This run uses the ASAP7 PDK with modified .lib files. The gates' delay, capacitance and power values were changed, so the results differ from those of the original ASAP7. The other PDK files (.lef, .gds, wire RC) are unchanged.

--- config.mk ---
export PLATFORM = asap7
export DESIGN_NAME = tlb_alloc_ctrl
export DESIGN_NICKNAME = d
export VERILOG_FILES = /design/src/rtl/tlb_alloc_ctrl_pkg.sv /design/src/rtl/plru_16.sv /design/src/rtl/tlb_alloc_ctrl.sv
export SDC_FILE = /design/constraint.sdc
export NUM_CORES = 2
export LEC_CHECK = 0
export ABC_CLOCK_PERIOD_IN_PS = 3110
export BUFFER_PORTS_ARGS = -buffer_cell BUFx3_ASAP7_75t_R
export CORE_ASPECT_RATIO = 0.9
export CORE_MARGIN = 2
export CORE_UTILIZATION = 60
export CORNER = TC
export DETAILED_ROUTE_END_ITERATION = 8
export PLACE_DENSITY = 0.79
export SLEW_MARGIN = 20
export SYNTH_ARGS = -nofsm -noshare
export SYNTH_HDL_FRONTEND = slang
export SYNTH_HIERARCHICAL = 1
export SYNTH_MINIMUM_KEEP_SIZE = 0
export SYNTH_SLANG_ARGS = --single-unit
export TC_NLDM_LIB_FILES = /design/modified/asap7sc7p5t_AO_RVT_TT_nldm_211120.lib /design/modified/asap7sc7p5t_INVBUF_RVT_TT_nldm_220122.lib /design/modified/asap7sc7p5t_OA_RVT_TT_nldm_211120.lib /design/modified/asap7sc7p5t_SIMPLE_RVT_TT_nldm_211120.lib /design/modified/asap7sc7p5t_SEQ_RVT_TT_nldm_220123.lib
export TNS_END_PERCENT = 20
--- constraint.sdc ---
# times in ps, capacitances in fF
create_clock -name clk -period 3110 [get_ports clk]
set_input_delay 622 -clock clk [delete_from_list [all_inputs] [get_ports clk]]
set_output_delay 622 -clock clk [all_outputs]
set_load 0.5 [all_outputs]
--- src/rtl/tlb_alloc_ctrl_pkg.sv ---
// rtl/tlb_alloc_ctrl_pkg.sv - shared types and helpers for the TLB allocation controller
package tlb_alloc_ctrl_pkg;

  localparam int WAYS  = 16;
  localparam int WAY_W = 4;

  typedef enum logic [1:0] {
    ST_IDLE  = 2'd0,
    ST_MREQ  = 2'd1,
    ST_MWAIT = 2'd2,
    ST_RESP  = 2'd3
  } state_e;

  function automatic logic [WAY_W-1:0] onehot_to_idx(input logic [WAYS-1:0] oh);
    logic [WAY_W-1:0] idx;
    idx = '0;
    for (int i = 0; i < WAYS; i++) begin
      if (oh[i]) idx = idx | WAY_W'(i);
    end
    return idx;
  endfunction

  function automatic logic [WAYS-1:0] lowest_set(input logic [WAYS-1:0] v);
    return v & (~v + WAYS'(1));
  endfunction

endpackage

--- src/rtl/plru_16.sv ---
// rtl/plru_16.sv - 16-way tree pseudo-LRU: victim select and recency update
module plru_16
  import tlb_alloc_ctrl_pkg::*;
(
  input  logic            clk,
  input  logic            rst_n,
  input  logic            hit_i,
  input  logic [WAYS-1:0] hit_sel_i,
  input  logic            wen_i,
  output logic [WAYS-1:0] victim_o
);

  // Heap-ordered node bits: node n has children 2n+1 / 2n+2; bit 0 points left.
  logic [WAYS-2:0]  tree_q, tree_d;
  logic [4:0]       node;
  logic [4:0]       leaf;
  logic [WAY_W-1:0] victim_idx;
  logic [WAY_W-1:0] acc;

  always_comb begin
    node = '0;
    for (int l = 0; l < WAY_W; l++) begin
      node = {node[3:0], 1'b0} + 5'd1 + {4'b0, tree_q[node[3:0]]};
    end
    leaf       = node - 5'd15;
    victim_idx = leaf[WAY_W-1:0];
    victim_o   = '0;
    victim_o[victim_idx] = 1'b1;
  end

  // Touching a way flips every node on its path to point at the other subtree.
  always_comb begin
    tree_d = tree_q;
    acc    = hit_i ? onehot_to_idx(hit_sel_i) : victim_idx;
    if (hit_i || wen_i) begin
      tree_d[0]                        = ~acc[3];
      tree_d[4'd1 + {3'b0, acc[3]}]    = ~acc[2];
      tree_d[4'd3 + {2'b0, acc[3:2]}]  = ~acc[1];
      tree_d[4'd7 + {1'b0, acc[3:1]}]  = ~acc[0];
    end
  end

  always_ff @(posedge clk or negedge rst_n) begin
    if (!rst_n) tree_q <= '0;
    else        tree_q <= tree_d;
  end

endmodule

--- src/rtl/tlb_alloc_ctrl.sv ---
// rtl/tlb_alloc_ctrl.sv - fully-associative lookup/refill controller with victim allocation
module tlb_alloc_ctrl
  import tlb_alloc_ctrl_pkg::*;
#(
  parameter int TAG_W  = 27,
  parameter int DATA_W = 64
) (
  input  logic              clk,
  input  logic              rst_n,
  input  logic              flush,
  input  logic              req_valid,
  output logic              req_ready,
  input  logic [TAG_W-1:0]  req_tag,
  output logic              resp_valid,
  input  logic              resp_ready,
  output logic              resp_hit,
  output logic              resp_err,
  output logic [DATA_W-1:0] resp_data,
  output logic [WAY_W-1:0]  resp_way,
  output logic              ref_req_valid,
  input  logic              ref_req_ready,
  output logic [TAG_W-1:0]  ref_req_tag,
  input  logic              ref_resp_valid,
  input  logic              ref_resp_err,
  input  logic [DATA_W-1:0] ref_resp_data
);

  state_e              state_q;
  logic [WAYS-1:0]     valid_q, valid_d;
  logic [TAG_W-1:0]    tag_arr [WAYS];
  logic [DATA_W-1:0]   data_arr [WAYS];
  logic [TAG_W-1:0]    tag_q;
  logic                discard_q;
  logic                resp_hit_q, resp_err_q;
  logic [DATA_W-1:0]   resp_data_q;
  logic [WAY_W-1:0]    resp_way_q;

  logic [WAYS-1:0]     match, invalid_oh, plru_victim, victim_oh, plru_sel;
  logic [WAY_W-1:0]    victim_idx, hit_idx;
  logic                accept, hit_now, fill_ok, any_invalid, plru_hit, plru_wen;

  always_comb begin
    match = '0;
    for (int i = 0; i < WAYS; i++) begin
      match[i] = valid_q[i] && (tag_arr[i] == req_tag);
    end
  end

  assign accept      = (state_q == ST_IDLE) && req_valid && !flush;
  assign hit_now     = accept && (|match);
  assign hit_idx     = onehot_to_idx(match);
  // A flush arriving alongside the walker result also discards the fill.
  assign fill_ok     = (state_q == ST_MWAIT) && ref_resp_valid && !ref_resp_err
                       && !discard_q && !flush;
  assign any_invalid = ~&valid_q;
  assign invalid_oh  = lowest_set(~valid_q);
  assign victim_oh   = any_invalid ? invalid_oh : plru_victim;
  assign victim_idx  = onehot_to_idx(victim_oh);

  assign plru_hit = hit_now || (fill_ok && any_invalid);
  assign plru_sel = hit_now ? match : invalid_oh;
  assign plru_wen = fill_ok && !any_invalid;

  plru_16 u_plru (
    .clk       (clk),
    .rst_n     (rst_n),
    .hit_i     (plru_hit),
    .hit_sel_i (plru_sel),
    .wen_i     (plru_wen),
    .victim_o  (plru_victim)
  );

  always_comb begin
    valid_d = valid_q;
    if (flush)        valid_d = '0;
    else if (fill_ok) valid_d = valid_q | victim_oh;
  end

  always_ff @(posedge clk) begin
    if (fill_ok) begin
      tag_arr[victim_idx]  <= tag_q;
      data_arr[victim_idx] <= ref_resp_data;
    end
  end

  always_ff @(posedge clk or negedge rst_n) begin
    if (!rst_n) begin
      state_q     <= ST_IDLE;
      valid_q     <= '0;
      tag_q       <= '0;
      discard_q   <= 1'b0;
      resp_hit_q  <= 1'b0;
      resp_err_q  <= 1'b0;
      resp_data_q <= '0;
      resp_way_q  <= '0;
    end else begin
      valid_q <= valid_d;
      case (state_q)
        ST_IDLE: begin
          if (accept) begin
            tag_q     <= req_tag;
            discard_q <= 1'b0;
            if (|match) begin
              resp_hit_q  <= 1'b1;
              resp_err_q  <= 1'b0;
              resp_data_q <= data_arr[hit_idx];
              resp_way_q  <= hit_idx;
              state_q     <= ST_RESP;
            end else begin
              state_q <= ST_MREQ;
            end
          end
        end
        ST_MREQ: begin
          if (flush)         discard_q <= 1'b1;
          if (ref_req_ready) state_q   <= ST_MWAIT;
        end
        ST_MWAIT: begin
          if (flush) discard_q <= 1'b1;
          if (ref_resp_valid) begin
            resp_hit_q  <= 1'b0;
            resp_err_q  <= ref_resp_err;
            resp_data_q <= ref_resp_err ? '0 : ref_resp_data;
            resp_way_q  <= ref_resp_err ? '0 : victim_idx;
            state_q     <= ST_RESP;
          end
        end
        ST_RESP: begin
          if (resp_ready) state_q <= ST_IDLE;
        end
        default: state_q <= ST_IDLE;
      endcase
    end
  end

  assign req_ready     = (state_q == ST_IDLE) && !flush;
  assign resp_valid    = (state_q == ST_RESP);
  assign resp_hit      = resp_hit_q;
  assign resp_err      = resp_err_q;
  assign resp_data     = resp_data_q;
  assign resp_way      = resp_way_q;
  assign ref_req_valid = (state_q == ST_MREQ);
  assign ref_req_tag   = tag_q;

endmodule

--- asap7_excerpts/config.mk ---
# From asap7/config.mk (excerpt)
# A value set with ?= is a default, which the design's own settings replace.
export DONT_USE_CELLS          = *x1p*_ASAP7* *xp*_ASAP7*
export DONT_USE_CELLS          += SDF* ICG*
export IO_PLACER_H             ?= M4
export IO_PLACER_V             ?= M5
export MIN_ROUTING_LAYER       ?= M2
export MIN_CLK_ROUTING_LAYER   ?= M4
export MAX_ROUTING_LAYER       ?= M7
--- asap7_excerpts/tech.lef ---
# From asap7/lef/asap7_tech_1x_201209.lef (excerpt)
LAYER M2
  TYPE ROUTING ;
  DIRECTION HORIZONTAL ;
  WIDTH 0.018 ;
  PITCH 0.045 0.036 ;
END M2
LAYER M3
  TYPE ROUTING ;
  DIRECTION VERTICAL ;
  PITCH 0.036 ;
  WIDTH 0.018 ;
END M3
LAYER M4
  TYPE ROUTING ;
  DIRECTION HORIZONTAL ;
  PITCH 0.048 ;
  WIDTH 0.024 ;
END M4
LAYER M5
  TYPE ROUTING ;
  DIRECTION VERTICAL ;
  PITCH 0.048 ;
  WIDTH 0.024 ;
END M5
LAYER M6
  TYPE ROUTING ;
  DIRECTION HORIZONTAL ;
  PITCH 0.064 ;
  WIDTH 0.032 ;
END M6
LAYER M7
  TYPE ROUTING ;
  DIRECTION VERTICAL ;
  PITCH 0.064 ;
  WIDTH 0.032 ;
  TYPE ROUTING ;
  DIRECTION VERTICAL ;
END M7
# From asap7/lef/asap7sc7p5t_28_R_1x_220121a.lef (excerpt)
SITE asap7sc7p5t
  CLASS CORE ;
  SIZE 0.054 BY 0.270 ;
END asap7sc7p5t
--- asap7_excerpts/setRC.tcl ---
# From asap7/setRC.tcl (excerpt)
# kohm/um and fF/um, for estimates until the routed wires are extracted.
set_layer_rc -layer M2 -resistance 4.62311E-02 -capacitance 1.84542E-01
set_layer_rc -layer M3 -resistance 3.63251E-02 -capacitance 1.53955E-01
set_layer_rc -layer M4 -resistance 2.03083E-02 -capacitance 1.89434E-01
set_layer_rc -layer M5 -resistance 1.93005E-02 -capacitance 1.71593E-01
set_layer_rc -layer M6 -resistance 1.18619E-02 -capacitance 1.76146E-01
set_layer_rc -layer M7 -resistance 1.25311E-02 -capacitance 1.47030E-01
set_wire_rc -signal -resistance 3.23151E-02 -capacitance 1.73323E-01
set_wire_rc -clock -resistance 5.13971E-02 -capacitance 1.44549E-01
--- asap7_excerpts/modified/cells.lib ---
/* modified .lib: these are not the original PDK's values */
/* An excerpt, not the whole library; the values are the modified ones that the flow read. It holds,
   for a selection of cell families, the type with the most instances after synthesis. It also
   covers part of the worst setup path after layout. Delay tables are given for some arcs of that
   path, cut to the rows and columns near its slews and loads. Where several tables fit an arc's
   edges, the slowest sets its delay; tables that set no delay on this path are left out. Further
   tables are examples, with their first few index points only. Units and nominal conditions, the
   same in each file, are given once. Other cells, attributes and tables are omitted. */
/* /design/modified/asap7sc7p5t_AO_RVT_TT_nldm_211120.lib (modified) */
library (asap7sc7p5t_AO_RVT_TT_nldm_211120) {
  delay_model : table_lookup;
  capacitive_load_unit (1,ff);
  leakage_power_unit : "1pW";
  time_unit : "1ps";
  voltage_unit : "1V";
  nom_voltage : 0.7;
  lu_table_template (delay_template_7x7_x1) {
    variable_1 : input_net_transition;
    variable_2 : total_output_net_capacitance;
  }
  cell (AO21x1_ASAP7_75t_R) {
    area : 0.08748;
    leakage_power () {
      value : 74.0131;
    }
    pin (Y) {
      direction : output;
      function : "(A1 * A2) + (B)";
      max_capacitance : 46.08;
    }
    pin (A1) {
      direction : input;
      capacitance : 0.405898;
      rise_capacitance : 0.405898;
      fall_capacitance : 0.39966;
    }
    pin (A2) {
      direction : input;
      capacitance : 0.416115;
      rise_capacitance : 0.416115;
      fall_capacitance : 0.415815;
    }
    pin (B) {
      direction : input;
      capacitance : 0.416638;
      rise_capacitance : 0.412092;
      fall_capacitance : 0.416638;
    }
  }
  cell (AO22x1_ASAP7_75t_R) {
    area : 0.13122;
    pin (Y) {
      direction : output;
      function : "(A1 * A2) + (B1 * B2)";
      max_capacitance : 46.08;
      timing () {
        related_pin : "B1";
        timing_sense : positive_unate;
        timing_type : combinational;
        when : "(!A1 * A2 * B2)";
        cell_fall (delay_template_7x7_x1) {
          index_1 ("80, 160");
          index_2 ("0.72, 1.44, 2.88");
          values ( \
            "81.9116, 88.2436, 98.8668", \
            "105.486, 112.352, 122.801" \
          );
        }
      }
    }
    pin (A1) {
      direction : input;
      capacitance : 0.272499;
      rise_capacitance : 0.272499;
      fall_capacitance : 0.272097;
    }
    pin (A2) {
      direction : input;
      capacitance : 0.29826;
      rise_capacitance : 0.295109;
      fall_capacitance : 0.29826;
    }
    pin (B1) {
      direction : input;
      capacitance : 0.28976;
      rise_capacitance : 0.28976;
      fall_capacitance : 0.28586;
    }
    pin (B2) {
      direction : input;
      capacitance : 0.309113;
      rise_capacitance : 0.309113;
      fall_capacitance : 0.308964;
    }
  }
}
/* /design/modified/asap7sc7p5t_INVBUF_RVT_TT_nldm_220122.lib (modified) */
library (asap7sc7p5t_INVBUF_RVT_TT_nldm_211120) {
  lu_table_template (delay_template_7x7_x1) {
    variable_1 : input_net_transition;
    variable_2 : total_output_net_capacitance;
  }
  cell (BUFx2_ASAP7_75t_R) {
    area : 0.0729;
    leakage_power () {
      value : 80.4913;
    }
    pin (Y) {
      direction : output;
      function : "A";
      max_capacitance : 92.16;
    }
    pin (A) {
      direction : input;
      capacitance : 0.36331;
      rise_capacitance : 0.36331;
      fall_capacitance : 0.363276;
    }
  }
  cell (BUFx3_ASAP7_75t_R) {
    area : 0.08748;
    pin (Y) {
      direction : output;
      function : "A";
      max_capacitance : 92.16;
      timing () {
        related_pin : "A";
        timing_sense : positive_unate;
        timing_type : combinational;
        cell_fall (delay_template_7x7_x1) {
          index_1 ("5, 10, 20");
          index_2 ("11.52, 23.04, 46.08, 92.16");
          values ( \
            "38.3508, 54.9739, 87.7972, 153.237", \
            "40.605, 57.2386, 90.0828, 155.54", \
            "45.1637, 61.782, 94.5916, 160.044" \
          );
        }
      }
    }
    pin (A) {
      direction : input;
      capacitance : 0.428121;
      rise_capacitance : 0.428121;
      fall_capacitance : 0.428105;
    }
  }
  cell (BUFx6f_ASAP7_75t_R) {
    area : 0.1458;
    pin (Y) {
      direction : output;
      function : "A";
      max_capacitance : 184.32;
      timing () {
        related_pin : "A";
        timing_sense : positive_unate;
        timing_type : combinational;
        cell_fall (delay_template_7x7_x1) {
          index_1 ("10, 20, 40, 80, 160");
          index_2 ("23.04, 46.08, 92.16");
          values ( \
            "39.8569, 56.6568, 89.8247", \
            "44.4774, 61.2527, 94.3567", \
            "52.7426, 69.4958, 102.766", \
            "64.3345, 81.1989, 114.349", \
            "80.364, 97.3268, 130.497" \
          );
        }
      }
    }
    pin (A) {
      direction : input;
      capacitance : 0.817952;
      rise_capacitance : 0.817149;
      fall_capacitance : 0.817952;
    }
  }
  cell (INVx1_ASAP7_75t_R) {
    area : 0.04374;
    leakage_power () {
      value : 38.8807;
    }
    pin (Y) {
      direction : output;
      function : "!A";
      max_capacitance : 46.08;
      timing () {
        related_pin : "A";
        timing_sense : negative_unate;
        timing_type : combinational;
        cell_rise (delay_template_7x7_x1) {
          index_1 ("5, 10");
          index_2 ("0.72, 1.44");
          values ( \
            "8.91022, 12.6952", \
            "11.2222, 14.9845" \
          );
        }
      }
    }
    pin (A) {
      direction : input;
      capacitance : 0.471145;
      rise_capacitance : 0.471145;
      fall_capacitance : 0.470932;
    }
  }
}
/* /design/modified/asap7sc7p5t_OA_RVT_TT_nldm_211120.lib (modified) */
library (asap7sc7p5t_OA_RVT_TT_nldm_211120) {
  lu_table_template (delay_template_7x7_x1) {
    variable_1 : input_net_transition;
    variable_2 : total_output_net_capacitance;
  }
  power_lut_template (power_template_7x7_x1) {
    variable_1 : input_transition_time;
    variable_2 : total_output_net_capacitance;
  }
  cell (OA21x2_ASAP7_75t_R) {
    area : 0.10206;
    leakage_power () {
      value : 195.604;
    }
    pin (Y) {
      direction : output;
      function : "(A1 * B) + (A2 * B)";
      max_capacitance : 92.16;
      internal_power () {
        related_pin : "B";
        when : "(!A1 * A2)";
        rise_power (power_template_7x7_x1) {
          index_1 ("5, 10");
          index_2 ("1.44, 2.88, 5.76");
          values ( \
            "0.23342, 0.244699, 0.256144", \
            "0.228443, 0.239383, 0.25112" \
          );
        }
      }
    }
    pin (A1) {
      direction : input;
      capacitance : 0.515856;
      rise_capacitance : 0.508845;
      fall_capacitance : 0.515856;
    }
    pin (A2) {
      direction : input;
      capacitance : 0.543949;
      rise_capacitance : 0.543049;
      fall_capacitance : 0.543949;
    }
    pin (B) {
      direction : input;
      capacitance : 0.532568;
      rise_capacitance : 0.532568;
      fall_capacitance : 0.525553;
    }
  }
  cell (OA22x2_ASAP7_75t_R) {
    area : 0.1458;
    pin (Y) {
      direction : output;
      function : "(A1 * B1) + (A1 * B2) + (A2 * B1) + (A2 * B2)";
      max_capacitance : 92.16;
      timing () {
        related_pin : "B1";
        timing_sense : positive_unate;
        timing_type : combinational;
        when : "(A1 * A2 * !B2)";
        cell_fall (delay_template_7x7_x1) {
          index_1 ("10, 20, 40");
          index_2 ("1.44, 2.88, 5.76");
          values ( \
            "37.1881, 41.9889, 49.8281", \
            "40.7155, 45.4944, 53.3687", \
            "47.4829, 52.3952, 60.1359" \
          );
        }
      }
    }
    pin (A1) {
      direction : input;
      capacitance : 0.508929;
      rise_capacitance : 0.502737;
      fall_capacitance : 0.508929;
    }
    pin (A2) {
      direction : input;
      capacitance : 0.544853;
      rise_capacitance : 0.544853;
      fall_capacitance : 0.544308;
    }
    pin (B1) {
      direction : input;
      capacitance : 0.465141;
      rise_capacitance : 0.465067;
      fall_capacitance : 0.465141;
    }
    pin (B2) {
      direction : input;
      capacitance : 0.515833;
      rise_capacitance : 0.515833;
      fall_capacitance : 0.509511;
    }
  }
}
/* /design/modified/asap7sc7p5t_SIMPLE_RVT_TT_nldm_211120.lib (modified) */
library (asap7sc7p5t_SIMPLE_RVT_TT_nldm_211120) {
  lu_table_template (delay_template_7x7_x1) {
    variable_1 : input_net_transition;
    variable_2 : total_output_net_capacitance;
  }
  power_lut_template (power_template_7x7_x1) {
    variable_1 : input_transition_time;
    variable_2 : total_output_net_capacitance;
  }
  cell (AND3x1_ASAP7_75t_R) {
    area : 0.08748;
    leakage_power () {
      value : 92.6992;
    }
    pin (Y) {
      direction : output;
      function : "(A * B * C)";
      max_capacitance : 46.08;
    }
    pin (A) {
      direction : input;
      capacitance : 0.589755;
      rise_capacitance : 0.589102;
      fall_capacitance : 0.589755;
    }
    pin (B) {
      direction : input;
      capacitance : 0.553015;
      rise_capacitance : 0.553015;
      fall_capacitance : 0.541101;
    }
    pin (C) {
      direction : input;
      capacitance : 0.55229;
      rise_capacitance : 0.55229;
      fall_capacitance : 0.539277;
    }
  }
  cell (AND5x2_ASAP7_75t_R) {
    area : 0.2916;
    pin (Y) {
      direction : output;
      function : "(A * B * C * D * E)";
      max_capacitance : 368.64;
      timing () {
        related_pin : "A";
        timing_sense : positive_unate;
        timing_type : combinational;
        cell_fall (delay_template_7x7_x1) {
          index_1 ("40, 80, 160");
          index_2 ("5.76, 11.52");
          values ( \
            "63.3725, 78.712", \
            "78.8602, 94.6815", \
            "100.119, 116.376" \
          );
        }
      }
    }
    pin (A) {
      direction : input;
      capacitance : 0.997415;
      rise_capacitance : 0.99156;
      fall_capacitance : 0.997415;
    }
    pin (B) {
      direction : input;
      capacitance : 0.948971;
      rise_capacitance : 0.948971;
      fall_capacitance : 0.914831;
    }
    pin (C) {
      direction : input;
      capacitance : 0.977818;
      rise_capacitance : 0.977818;
      fall_capacitance : 0.94302;
    }
    pin (D) {
      direction : input;
      capacitance : 0.947618;
      rise_capacitance : 0.947618;
      fall_capacitance : 0.90668;
    }
    pin (E) {
      direction : input;
      capacitance : 0.934934;
      rise_capacitance : 0.934934;
      fall_capacitance : 0.895598;
    }
  }
  cell (NAND2x1_ASAP7_75t_R) {
    area : 0.08748;
    leakage_power () {
      value : 74.8131;
    }
    pin (Y) {
      direction : output;
      function : "(!A) + (!B)";
      max_capacitance : 46.08;
      timing () {
        related_pin : "A";
        timing_sense : negative_unate;
        timing_type : combinational;
        cell_rise (delay_template_7x7_x1) {
          index_1 ("5, 10, 20");
          index_2 ("0.72, 1.44, 2.88");
          values ( \
            "11.311, 14.542, 20.8439", \
            "13.1808, 16.5179, 22.7987", \
            "17.1683, 20.4424, 26.801" \
          );
        }
      }
      internal_power () {
        related_pin : "B";
        rise_power (power_template_7x7_x1) {
          index_1 ("5, 10, 20");
          index_2 ("0.72, 1.44, 2.88");
          values ( \
            "0.304415, 0.316525, 0.326332", \
            "0.292439, 0.301927, 0.312901", \
            "0.280592, 0.287811, 0.298746" \
          );
        }
      }
    }
    pin (A) {
      direction : input;
      capacitance : 0.732735;
      rise_capacitance : 0.732735;
      fall_capacitance : 0.705939;
    }
    pin (B) {
      direction : input;
      capacitance : 0.732845;
      rise_capacitance : 0.731744;
      fall_capacitance : 0.732845;
    }
  }
  cell (NOR2x1_ASAP7_75t_R) {
    area : 0.08748;
    leakage_power () {
      value : 52.5202;
    }
    pin (Y) {
      direction : output;
      function : "(!A * !B)";
      max_capacitance : 46.08;
      timing () {
        related_pin : "A";
        timing_sense : negative_unate;
        timing_type : combinational;
        cell_rise (delay_template_7x7_x1) {
          index_1 ("5, 10");
          index_2 ("0.72, 1.44");
          values ( \
            "11.3003, 14.7164", \
            "13.1311, 16.5741" \
          );
        }
      }
    }
    pin (A) {
      direction : input;
      capacitance : 0.931265;
      rise_capacitance : 0.896281;
      fall_capacitance : 0.931265;
    }
    pin (B) {
      direction : input;
      capacitance : 0.945977;
      rise_capacitance : 0.945977;
      fall_capacitance : 0.94368;
    }
  }
  cell (OR4x1_ASAP7_75t_R) {
    area : 0.10206;
    leakage_power () {
      value : 81.7207;
    }
    pin (Y) {
      direction : output;
      function : "(A) + (B) + (C) + (D)";
      max_capacitance : 46.08;
      timing () {
        related_pin : "D";
        timing_sense : positive_unate;
        timing_type : combinational;
        cell_fall (delay_template_7x7_x1) {
          index_1 ("10, 20, 40");
          index_2 ("0.72, 1.44");
          values ( \
            "65.9481, 73.0499", \
            "69.2108, 76.3492", \
            "75.1821, 82.2997" \
          );
        }
      }
    }
    pin (A) {
      direction : input;
      capacitance : 0.560404;
      rise_capacitance : 0.560404;
      fall_capacitance : 0.556948;
    }
    pin (B) {
      direction : input;
      capacitance : 0.518744;
      rise_capacitance : 0.50861;
      fall_capacitance : 0.518744;
    }
    pin (C) {
      direction : input;
      capacitance : 0.51491;
      rise_capacitance : 0.504807;
      fall_capacitance : 0.51491;
    }
    pin (D) {
      direction : input;
      capacitance : 0.533198;
      rise_capacitance : 0.521504;
      fall_capacitance : 0.533198;
    }
  }
  cell (TIEHIx1_ASAP7_75t_R) {
    area : 0.04374;
    leakage_power () {
      value : 0.832991;
    }
    pin (H) {
      direction : output;
      function : "1";
    }
  }
  cell (XNOR2x2_ASAP7_75t_R) {
    area : 0.16038;
    leakage_power () {
      value : 160.845;
    }
    pin (Y) {
      direction : output;
      function : "(A * B) + (!A * !B)";
      max_capacitance : 92.16;
      timing () {
        related_pin : "A";
        timing_sense : positive_unate;
        timing_type : combinational;
        when : "B";
        cell_rise (delay_template_7x7_x1) {
          index_1 ("5, 10, 20");
          index_2 ("1.44, 2.88, 5.76");
          values ( \
            "29.7177, 34.733, 43.3458", \
            "31.2845, 36.2992, 44.9137", \
            "34.3354, 39.3334, 47.9159" \
          );
        }
      }
    }
    pin (A) {
      direction : input;
      capacitance : 0.671132;
      rise_capacitance : 0.668191;
      fall_capacitance : 0.671132;
    }
    pin (B) {
      direction : input;
      capacitance : 0.64884;
      rise_capacitance : 0.64884;
      fall_capacitance : 0.576681;
    }
  }
}
/* /design/modified/asap7sc7p5t_SEQ_RVT_TT_nldm_220123.lib (modified) */
library (asap7sc7p5t_SEQ_RVT_TT_nldm_220123) {
  lu_table_template (delay_template_7x7) {
    variable_1 : input_net_transition;
    variable_2 : total_output_net_capacitance;
  }
  power_lut_template (passive_power_template_7x1) {
    variable_1 : input_transition_time;
  }
  cell (DFFHQNx1_ASAP7_75t_R) {
    area : 0.2916;
    leakage_power () {
      value : 291.766;
    }
    pin (QN) {
      direction : output;
      function : "IQN";
      max_capacitance : 46.08;
      timing () {
        related_pin : "CLK";
        timing_sense : non_unate;
        timing_type : rising_edge;
        cell_rise (delay_template_7x7) {
          index_1 ("5, 10");
          index_2 ("0.72, 1.44");
          values ( \
            "52.043, 57.4519", \
            "53.9585, 59.3736" \
          );
        }
      }
    }
    pin (CLK) {
      direction : input;
      capacitance : 0.337063;
      rise_capacitance : 0.336872;
      fall_capacitance : 0.337063;
      internal_power () {
        when : "(!D * !QN)";
        fall_power (passive_power_template_7x1) {
          index_1 ("5, 10, 20");
          values ( \
            "1.03291, 1.02673, 1.01611" \
          );
        }
      }
    }
    pin (D) {
      direction : input;
      capacitance : 0.396764;
      rise_capacitance : 0.396764;
      fall_capacitance : 0.394551;
    }
    ff (IQN,IQNN) {
      clocked_on : "CLK";
      next_state : "!D";
    }
  }
}
# results with the modified .lib
# Word level (Yosys, flattened, before mapping)
# Memories as Yosys holds them, arrays and structs flattened.
# Cells that the tools add are included.
# W data, S select, Z words.
# classes
add_sub_neg	12
magnitude_cmp	11
eq_ne	25
mux	96
n_bitwise	8
n_reduce_logical	47
# ops
cell	n
$eq A27 B27 Y1	16
$mux W64	4
$pmux W64 S2	1
$mux W4	29
$mux W16	4
$bwmux W15	3
$mux W3	12
$lt A4 B5 Y1 const B	7
$not A16 Y16	2
$logic_and A1 B1 Y1	30
$mux W2	11
$mux W1	20
$add A16 B1 Y16 const B	1
$and A16 B16 Y16	1
$demux W1 S4	4
$ge A4 B1 Y1 const B	4
$or A16 B16 Y16	1
$reduce_and A16 Y1	1
$reduce_or A16 Y1	1
$add A4 B1 Y4	3
$add A4 B1 Y4 const B	3
$bmux W1 S4	3
$pmux W2 S4	1
$pmux W4 S2	1
other kinds (18)	36
# word_totals
register_bits	131
mem_bits_rw	1456
input_bits	99
output_inout_bits	100
elab_cells	210
mem_count	2
# mem_list
name	words	word_bits	read_ports	rd_ports_with_merged_regs	wr	line_no	text
data_arr	16	64	1	0	1	tlb_alloc_ctrl.sv:31	logic [DATA_W-1:0] data_arr [WAYS];
tag_arr	16	27	16	0	1	tlb_alloc_ctrl.sv:30	logic [TAG_W-1:0] tag_arr [WAYS];

# Depth between registers and ports, before layout
# logic_depth
word_depth	34
ltp_mapped	21
ltp_nobuf	16

# Hierarchy
# The synthesis kept the hierarchy.
# by_module_without_submodules
mod	instances	cells_per_inst	area_per_inst_um2	seq_area_each_um2
tlb_alloc_ctrl	1	8930	1133.755	468.543
plru_16	1	128	16.854	5.686

# Least setup slack after synthesis
# OpenSTA, ideal clock, no wires.
# synth_path
path_kind	input -> register
from	in req_tag[3]
to	reg u_plru.tree_q[9]
setup_time_ps	30.8
arrival_time_ps	1531.2
required_ps	3079.2
setup_slack_ps	1548.0
stages	18
path_buffers	3
path_cell_list	BUFx2 -> AO22x1 -> OR4x1 -> OR4x1 -> OR5x1 -> AND4x1 -> NAND2x1 -> OA31x2 -> BUFx2 -> BUFx2 -> OR2x2 -> OAI21x1 -> OR4x1 -> OR3x1 -> AO21x2 -> OR2x6 -> OA21x2 -> AOI21x1
# synth_via
elab_cells_between_ends	77
classes_between	add/sub (3); order compare (6); eq/ne (16); mux (26); bitwise (3); reduce/logical (23)
# synth_lines
element	line_no	text
start, declared	tlb_alloc_ctrl.sv:13	input logic [TAG_W-1:0] req_tag,
$eq A27 B27 Y1	tlb_alloc_ctrl.sv:45	match[i] = valid_q[i] && (tag_arr[i] == req_tag);
$logic_and A1 B1 Y1	tlb_alloc_ctrl.sv:45	
$reduce_or A16 Y1	tlb_alloc_ctrl.sv:50	assign hit_now = accept && (|match);
$logic_and A1 B1 Y1	tlb_alloc_ctrl.sv:50	
$mux W16 *	tlb_alloc_ctrl.sv:61	assign plru_sel = hit_now ? match : invalid_oh;
named net plru_sel[9]	tlb_alloc_ctrl.sv:38	logic [WAYS-1:0] match, invalid_oh, plru_victim, victim_oh, plru_sel;
$mux W4 * (7 in a row)	tlb_alloc_ctrl_pkg.sv:18	if (oh[i]) idx = idx | WAY_W'(i);
$mux W4 *	plru_16.sv:34	acc = hit_i ? onehot_to_idx(hit_sel_i) : victim_idx;
$add A1 B1 Y2	plru_16.sv:37	tree_d[4'd1 + {3'b0, acc[3]}] = ~acc[2];
$lt A4 B5 Y1 (implied by the code) or $ge A4 B1 Y1 (tied branches)	plru_16.sv:37	
$logic_and A1 B1 Y1 (implied by the code)	plru_16.sv:37	
$mux W1 (implied by the code)	plru_16.sv:37	
$demux W1 S4	plru_16.sv:37	
$bwmux W15	plru_16.sv:37	
$bwmux W15	plru_16.sv:38	tree_d[4'd3 + {2'b0, acc[3:2]}] = ~acc[1];
$bwmux W15 *	plru_16.sv:39	tree_d[4'd7 + {1'b0, acc[3:1]}] = ~acc[0];
end signal, assigned	plru_16.sv:45	else tree_q <= tree_d;
end, declared	plru_16.sv:14	logic [WAYS-2:0] tree_q, tree_d;
# The timed path passes the listed nets; every way through them passes the cells marked *.
# A chain may end at the register's enable or synchronous reset.

# Worst setup path in the final report
# layout_path
from	in req_tag[3]
to	reg resp_data_q[48], in the netlist resp_data[48]
# layout_via
elab_chain_cells	21
elab_cells_between_ends	54
classes_between	eq/ne (17); mux (18); reduce/logical (18); memory (1)
# layout_lines
element	line_no	text
$eq A27 B27 Y1	tlb_alloc_ctrl.sv:45	
$logic_and A1 B1 Y1	tlb_alloc_ctrl.sv:45	
$mux W1	tlb_alloc_ctrl_pkg.sv:18	
$mux W2 (2 in a row)	tlb_alloc_ctrl_pkg.sv:18	
$mux W3 (4 in a row)	tlb_alloc_ctrl_pkg.sv:18	
$mux W4 (8 in a row)	tlb_alloc_ctrl_pkg.sv:18	
$mem_v2 Z16 W64	n/a	
$mux W64	tlb_alloc_ctrl.sv:103	if (|match) begin
$mux W64	tlb_alloc_ctrl.sv:100	if (accept) begin
$pmux W64 S2	tlb_alloc_ctrl.sv:98	case (state_q)
end signal, assigned	tlb_alloc_ctrl.sv:106	resp_data_q <= data_arr[hit_idx];
end signal, assigned	tlb_alloc_ctrl.sv:123	resp_data_q <= ref_resp_err ? '0 : ref_resp_data;
end, declared	tlb_alloc_ctrl.sv:35	logic [DATA_W-1:0] resp_data_q;
# Parallel ways exist; a longest one is shown, timed or not. The select of a mux whose other input is x is not followed.

# The excerpt's cells in the synthesized netlist
# synth_cell_usage
cell	n	total_area_um2
DFFHQNx1	1456	424.570
BUFx2	1301	94.843
OA21x2	1227	125.228
NAND2x1	1218	106.551
AO21x1	1098	96.053
INVx1	687	30.049
NOR2x1	362	31.668
AND3x1	278	24.319
XNOR2x2	242	38.812
OR4x1	108	11.022
BUFx3	76	6.648
OA22x2	66	9.623
AO22x1	60	7.873
BUFx6f	4	0.583
TIEHIx1	2	0.087
AND5x2	1	0.292
other types (35)	872	142.388
total	9058	1150.610

# Cell delays on the worst setup path of the routed design
# Loads are pin plus wire capacitance. Wire resistance can move a delay away from a plain table lookup.
# layout_path_start
path_kind	input -> register
port_arrival_ps	622.0
# layout_arcs
cell	arc	edge_in_out	wire_delay_in_ps	input_slew_ps	output_load_fF	cell_delay_ps
BUFx3	A to Y	fall to fall	0.0	0.1	28.82	51.4
AO22x1	B1 to Y	fall to fall	16.1	112.8	0.56	90.1
OR4x1	D to Y	fall to fall	0.0	23.5	0.80	71.1
OR4x1	D to Y	fall to fall	0.1	25.8	0.78	71.5
OR5x1	E to Y	fall to fall	0.1	25.0	5.18	122.7
AND5x2	A to Y	fall to fall	0.7	85.8	2.01	70.0
BUFx6f	A to Y	fall to fall	0.4	21.3	37.06	40.5
BUFx6f	A to Y	fall to fall	13.8	83.4	48.98	64.1
BUFx6f	A to Y	fall to fall	29.2	128.3	25.57	68.5
BUFx16f	A to Y	fall to fall	16.6	73.8	40.63	54.1
BUFx6f	A to Y	fall to fall	33.5	111.1	81.93	93.6
OA211x2	A2 to Y	fall to fall	38.0	187.0	0.54	94.4
AO21x1	B to Y	fall to fall	0.0	22.9	0.59	45.0
AO222x2	B1 to Y	fall to fall	0.0	23.4	0.59	78.6
OA22x2	B1 to Y	fall to fall	0.0	25.7	0.52	39.5
# layout_path_end
arrival_time_ps	1826.1
required_ps	3219.6
setup_slack_ps	1393.4

# results with the modified .lib
==> metrics.md <==
| Metric | Value |
|---|---|
| Status | complete, but fails checks |
| Failing checks | slew limit |
| Nets | around 8,300 |
| Hold Slack | 72.1 ps |
| Slowest stage delay, CP | 123 ps |
| Total negative slack | 0 ps |
| CTS resizes | 0 |
| Fillers | 9,217 |
| Min Tclk post-route | 1717 ps |
| Largest buffer count on any clock path | 3 |
| I/O Pins | 199 |
| Antenna cell count | 0 |
| # DRC | 0 |
| WL final | 28.3 mm |
| Die H | about 46 um |
| Largest net degree at the start of global routing | between 100 and 150 |
| Yosys Warn Count | 33 |
| Combinational power share | 0.154 |
| Fraction of layout cells with a size suffix above 1 | 0.298 |
| TritonCTS clock tree | built |
| Fin cells | between 8,000 and 9,000 |
| CP Max Fanout | 107 |
| Leak | ~1100 nW |
| TritonRoute pass-1 iters | 6 |
| Max Cap Viol | 0 |
| Final design utilization | 0.607 |
| CTS Hold Bufs | 0 |
| Antenna Violating Nets Remaining | 0 |
| Number of global-route vias before repair | between 60,000 and 70,000 |
| Fin crit share | 0.552 |
| Area Growth Syn to Fin | 0.351% |
| DIE WIDTH | 50.2 um |
| Wire length on M2 | roughly 9.6 mm |
| First DRT Iteration DRCs | 2,108 |
| Post-CTS Setup Inserts | 0 |
| GRT Resource Usage Total | 0.144 |
| CP dominant cell by count | BUFx6f |
| Part of the power in registers | 0.523 |
| Placed instance count | approximately 8,500 |
| Proportion of power drawn by the clock network | 0.324 |
| Wire per inst | 3.26 um |
| Num CTS Buffers | just under 100 |
| PortBufs | slightly below 200 |
| Int Pwr | around 2 mW |
| Worst Hold Class | reg2reg |
| Delay-heaviest family, CP | buffers and inverters |
| M4 wire len | around 4.8 mm |
| Clock Root Buffer | BUFx16f |
| Mean post-synth cell area | approximately 0.13 sq um |
| Psw | 343 uW |
| Die area | ~2300 sq um |
| Post-Synthesis Cell Area | 1150 sq um |
| M3 WL | approximately 13 mm |
| Starting Density | 0.605 |
| GRT overflow | 0 |
| Switching share of power | 0.146 |
| Clock sink count | 1,587 |
| Final Max Tran Viols | 37 |
| Final setup fails | 0 |
| Clock Skews | around 13 ps |
| Vias per std cell | around 9 |
| Via count | just under 80,000 |
| Worst-path cell chain | BUFx3 > AO22x1 > OR4x1 > OR4x1 > OR5x1 > AND5x2 > BUFx6f > BUFx6f > BUFx6f > BUFx16f > BUFx6f > OA211x2 > AO21x1 > AO222x2 > OA22x2 |
| Synth Instances | around 9,000 |
| Worst endpoint required time | about 3200 ps |
| Detail Placement HPWL | 15.9 mm |
| Final hold vios | 0 |
| Slowest cell on crit path | OR5x1 |
| Max IR drop VDD | between 0.8 and 0.9 mV |
| Final WS setup | between 1000 and 1500 ps |
| Dpl ws | around 1300 ps |
| WP data arrival | around 1800 ps |
| Bufs and invs on worst path | 6 |
| Later-pin clock latency in the skew report | 127 ps |
| Type of origin of the critical path | primary input |
| Crit path kind | in2reg |
| Worst-path clk slew | 17 ps |
| CORE AREA | 1900 sq um |
| First-pass GRT wire length | 40.9 mm |
| PwrDens | between 2000 and 2500 nW/um^2 |
| Area of the multi-input gates | between 500 and 600 sq um |
| Register area | 474 sq um |
| Final Wtd Congestion | 0.602 |
| RSZ-0062 raised after global routing | false |
| Slew HR | -0.125 |
| Max frequency | about 580 MHz |
| Row count | between 150 and 200 |
| CTS H-tree lvls | 3 |
| CP endpoint kind | register |
| Worst Tran Pin Value | 360 ps |
==> worst paths after layout <==
kind                                  start              end  slack, ps  cells after the start
max                              req_tag[3]    resp_data[48]       1393                     15
min                             resp_way[3]      resp_way[3]         72                      1
max reg2reg                u_plru/tree_q[0]   tag_arr[3][18]       1822                     17
min reg2reg                     resp_way[3]      resp_way[3]         72                      1
max in group asynchronous             rst_n    resp_data[25]       2419                      3
min in group asynchronous             rst_n  ref_req_tag[26]        540                      2
==> cell type report <==
| cell class | count | share of cell area |
|---|---|---|
| Multi-Input combinational cell | 5390 | 0.470 |
| Sequential cell | 1587 | 0.411 |
| Clock buffer | 153 | 0.0417 |
| Timing Repair Buffer | 327 | 0.0327 |
| Inverter | 689 | 0.0261 |
| Tap cell | 383 | 0.00967 |
| Tie cell | 131 | 0.00496 |
| Clock inverter | 34 | 0.00373 |
==> power by group through the flow <==
stage / logic [mW] / clock network [mW] / registers, mW
5_1_grt: 0.373 / 0.775 / 1.23
3_5_place_dp: 0.359 / 0 / 1.26
3_3_place_gp: 0.354 / 0 / 1.26
2_1_floorplan: 0.288 / 0 / 1.26
6_report: 0.360 / 0.759 / 1.23
4_1_cts: 0.360 / 0.757 / 1.23
==> registers in the layout, summed over array words and instances (netlist names) <==
name	count
data_arr	1024
tag_arr	432
resp_data	64
ref_req_tag	27
valid_q	16
u_plru/tree_q	15
resp_way	4
state_q	2
discard_q	1
resp_err	1
resp_hit	1
==> worst reg2reg max path, stage delays in order (launching register included) <==
cell and delay (ps):
DFFASRHQNx1 118, INVx2 53, AO21x1 70, AND2x2 51
AO21x1 51, AND2x2 44, INVx1 14, OAI22x1 24
AO21x1 66, AO222x2 85, OR4x2 95, AND3x1 52
BUFx6f 64, BUFx6f 119, NAND2x1 141, BUFx6f 73
BUFx16f 73, OA21x2 81
==> per-stage QoR <==
| step | cell area, sq um | total power, mW |
|---|---|---|
| after floorplan | 1160 | 1.55 |
| after global placement | 1100 | 1.62 |
| after detailed placement | 1100 | 1.62 |
| after CTS | 1150 | 2.34 |
| after global routing | 1150 | 2.37 |
| final | 1150 | 2.35 |
==> routing by layer <==
metal / part of all wire / up-vias / GRT usage
M7: 0 / - / 0
M2: 0.34 / 43400 / 0.345
M3: 0.47 / 6637 / 0.286
M6: 0.00039 / 0 / 0
M4: 0.17 / 551 / 0.0476
M1: - / 27900 / -
M5: 0.025 / 11 / 0.0227
==> cells in the final DEF (no fill, tap or decap), drive strengths merged, types with 110 or more instances in the layout <==
cell type / instances
AO221: 120
AND3: 278
DFFHQN: 1456
OA211: 295
OR4: 110
TIEHI: 131
BUF: 480
OA21: 1227
NOR2: 363
INV: 717
NAND2: 1219
DFFASRHQN: 131
XNOR2: 242
AO21: 1098
(Power assumes the default switching activity.)
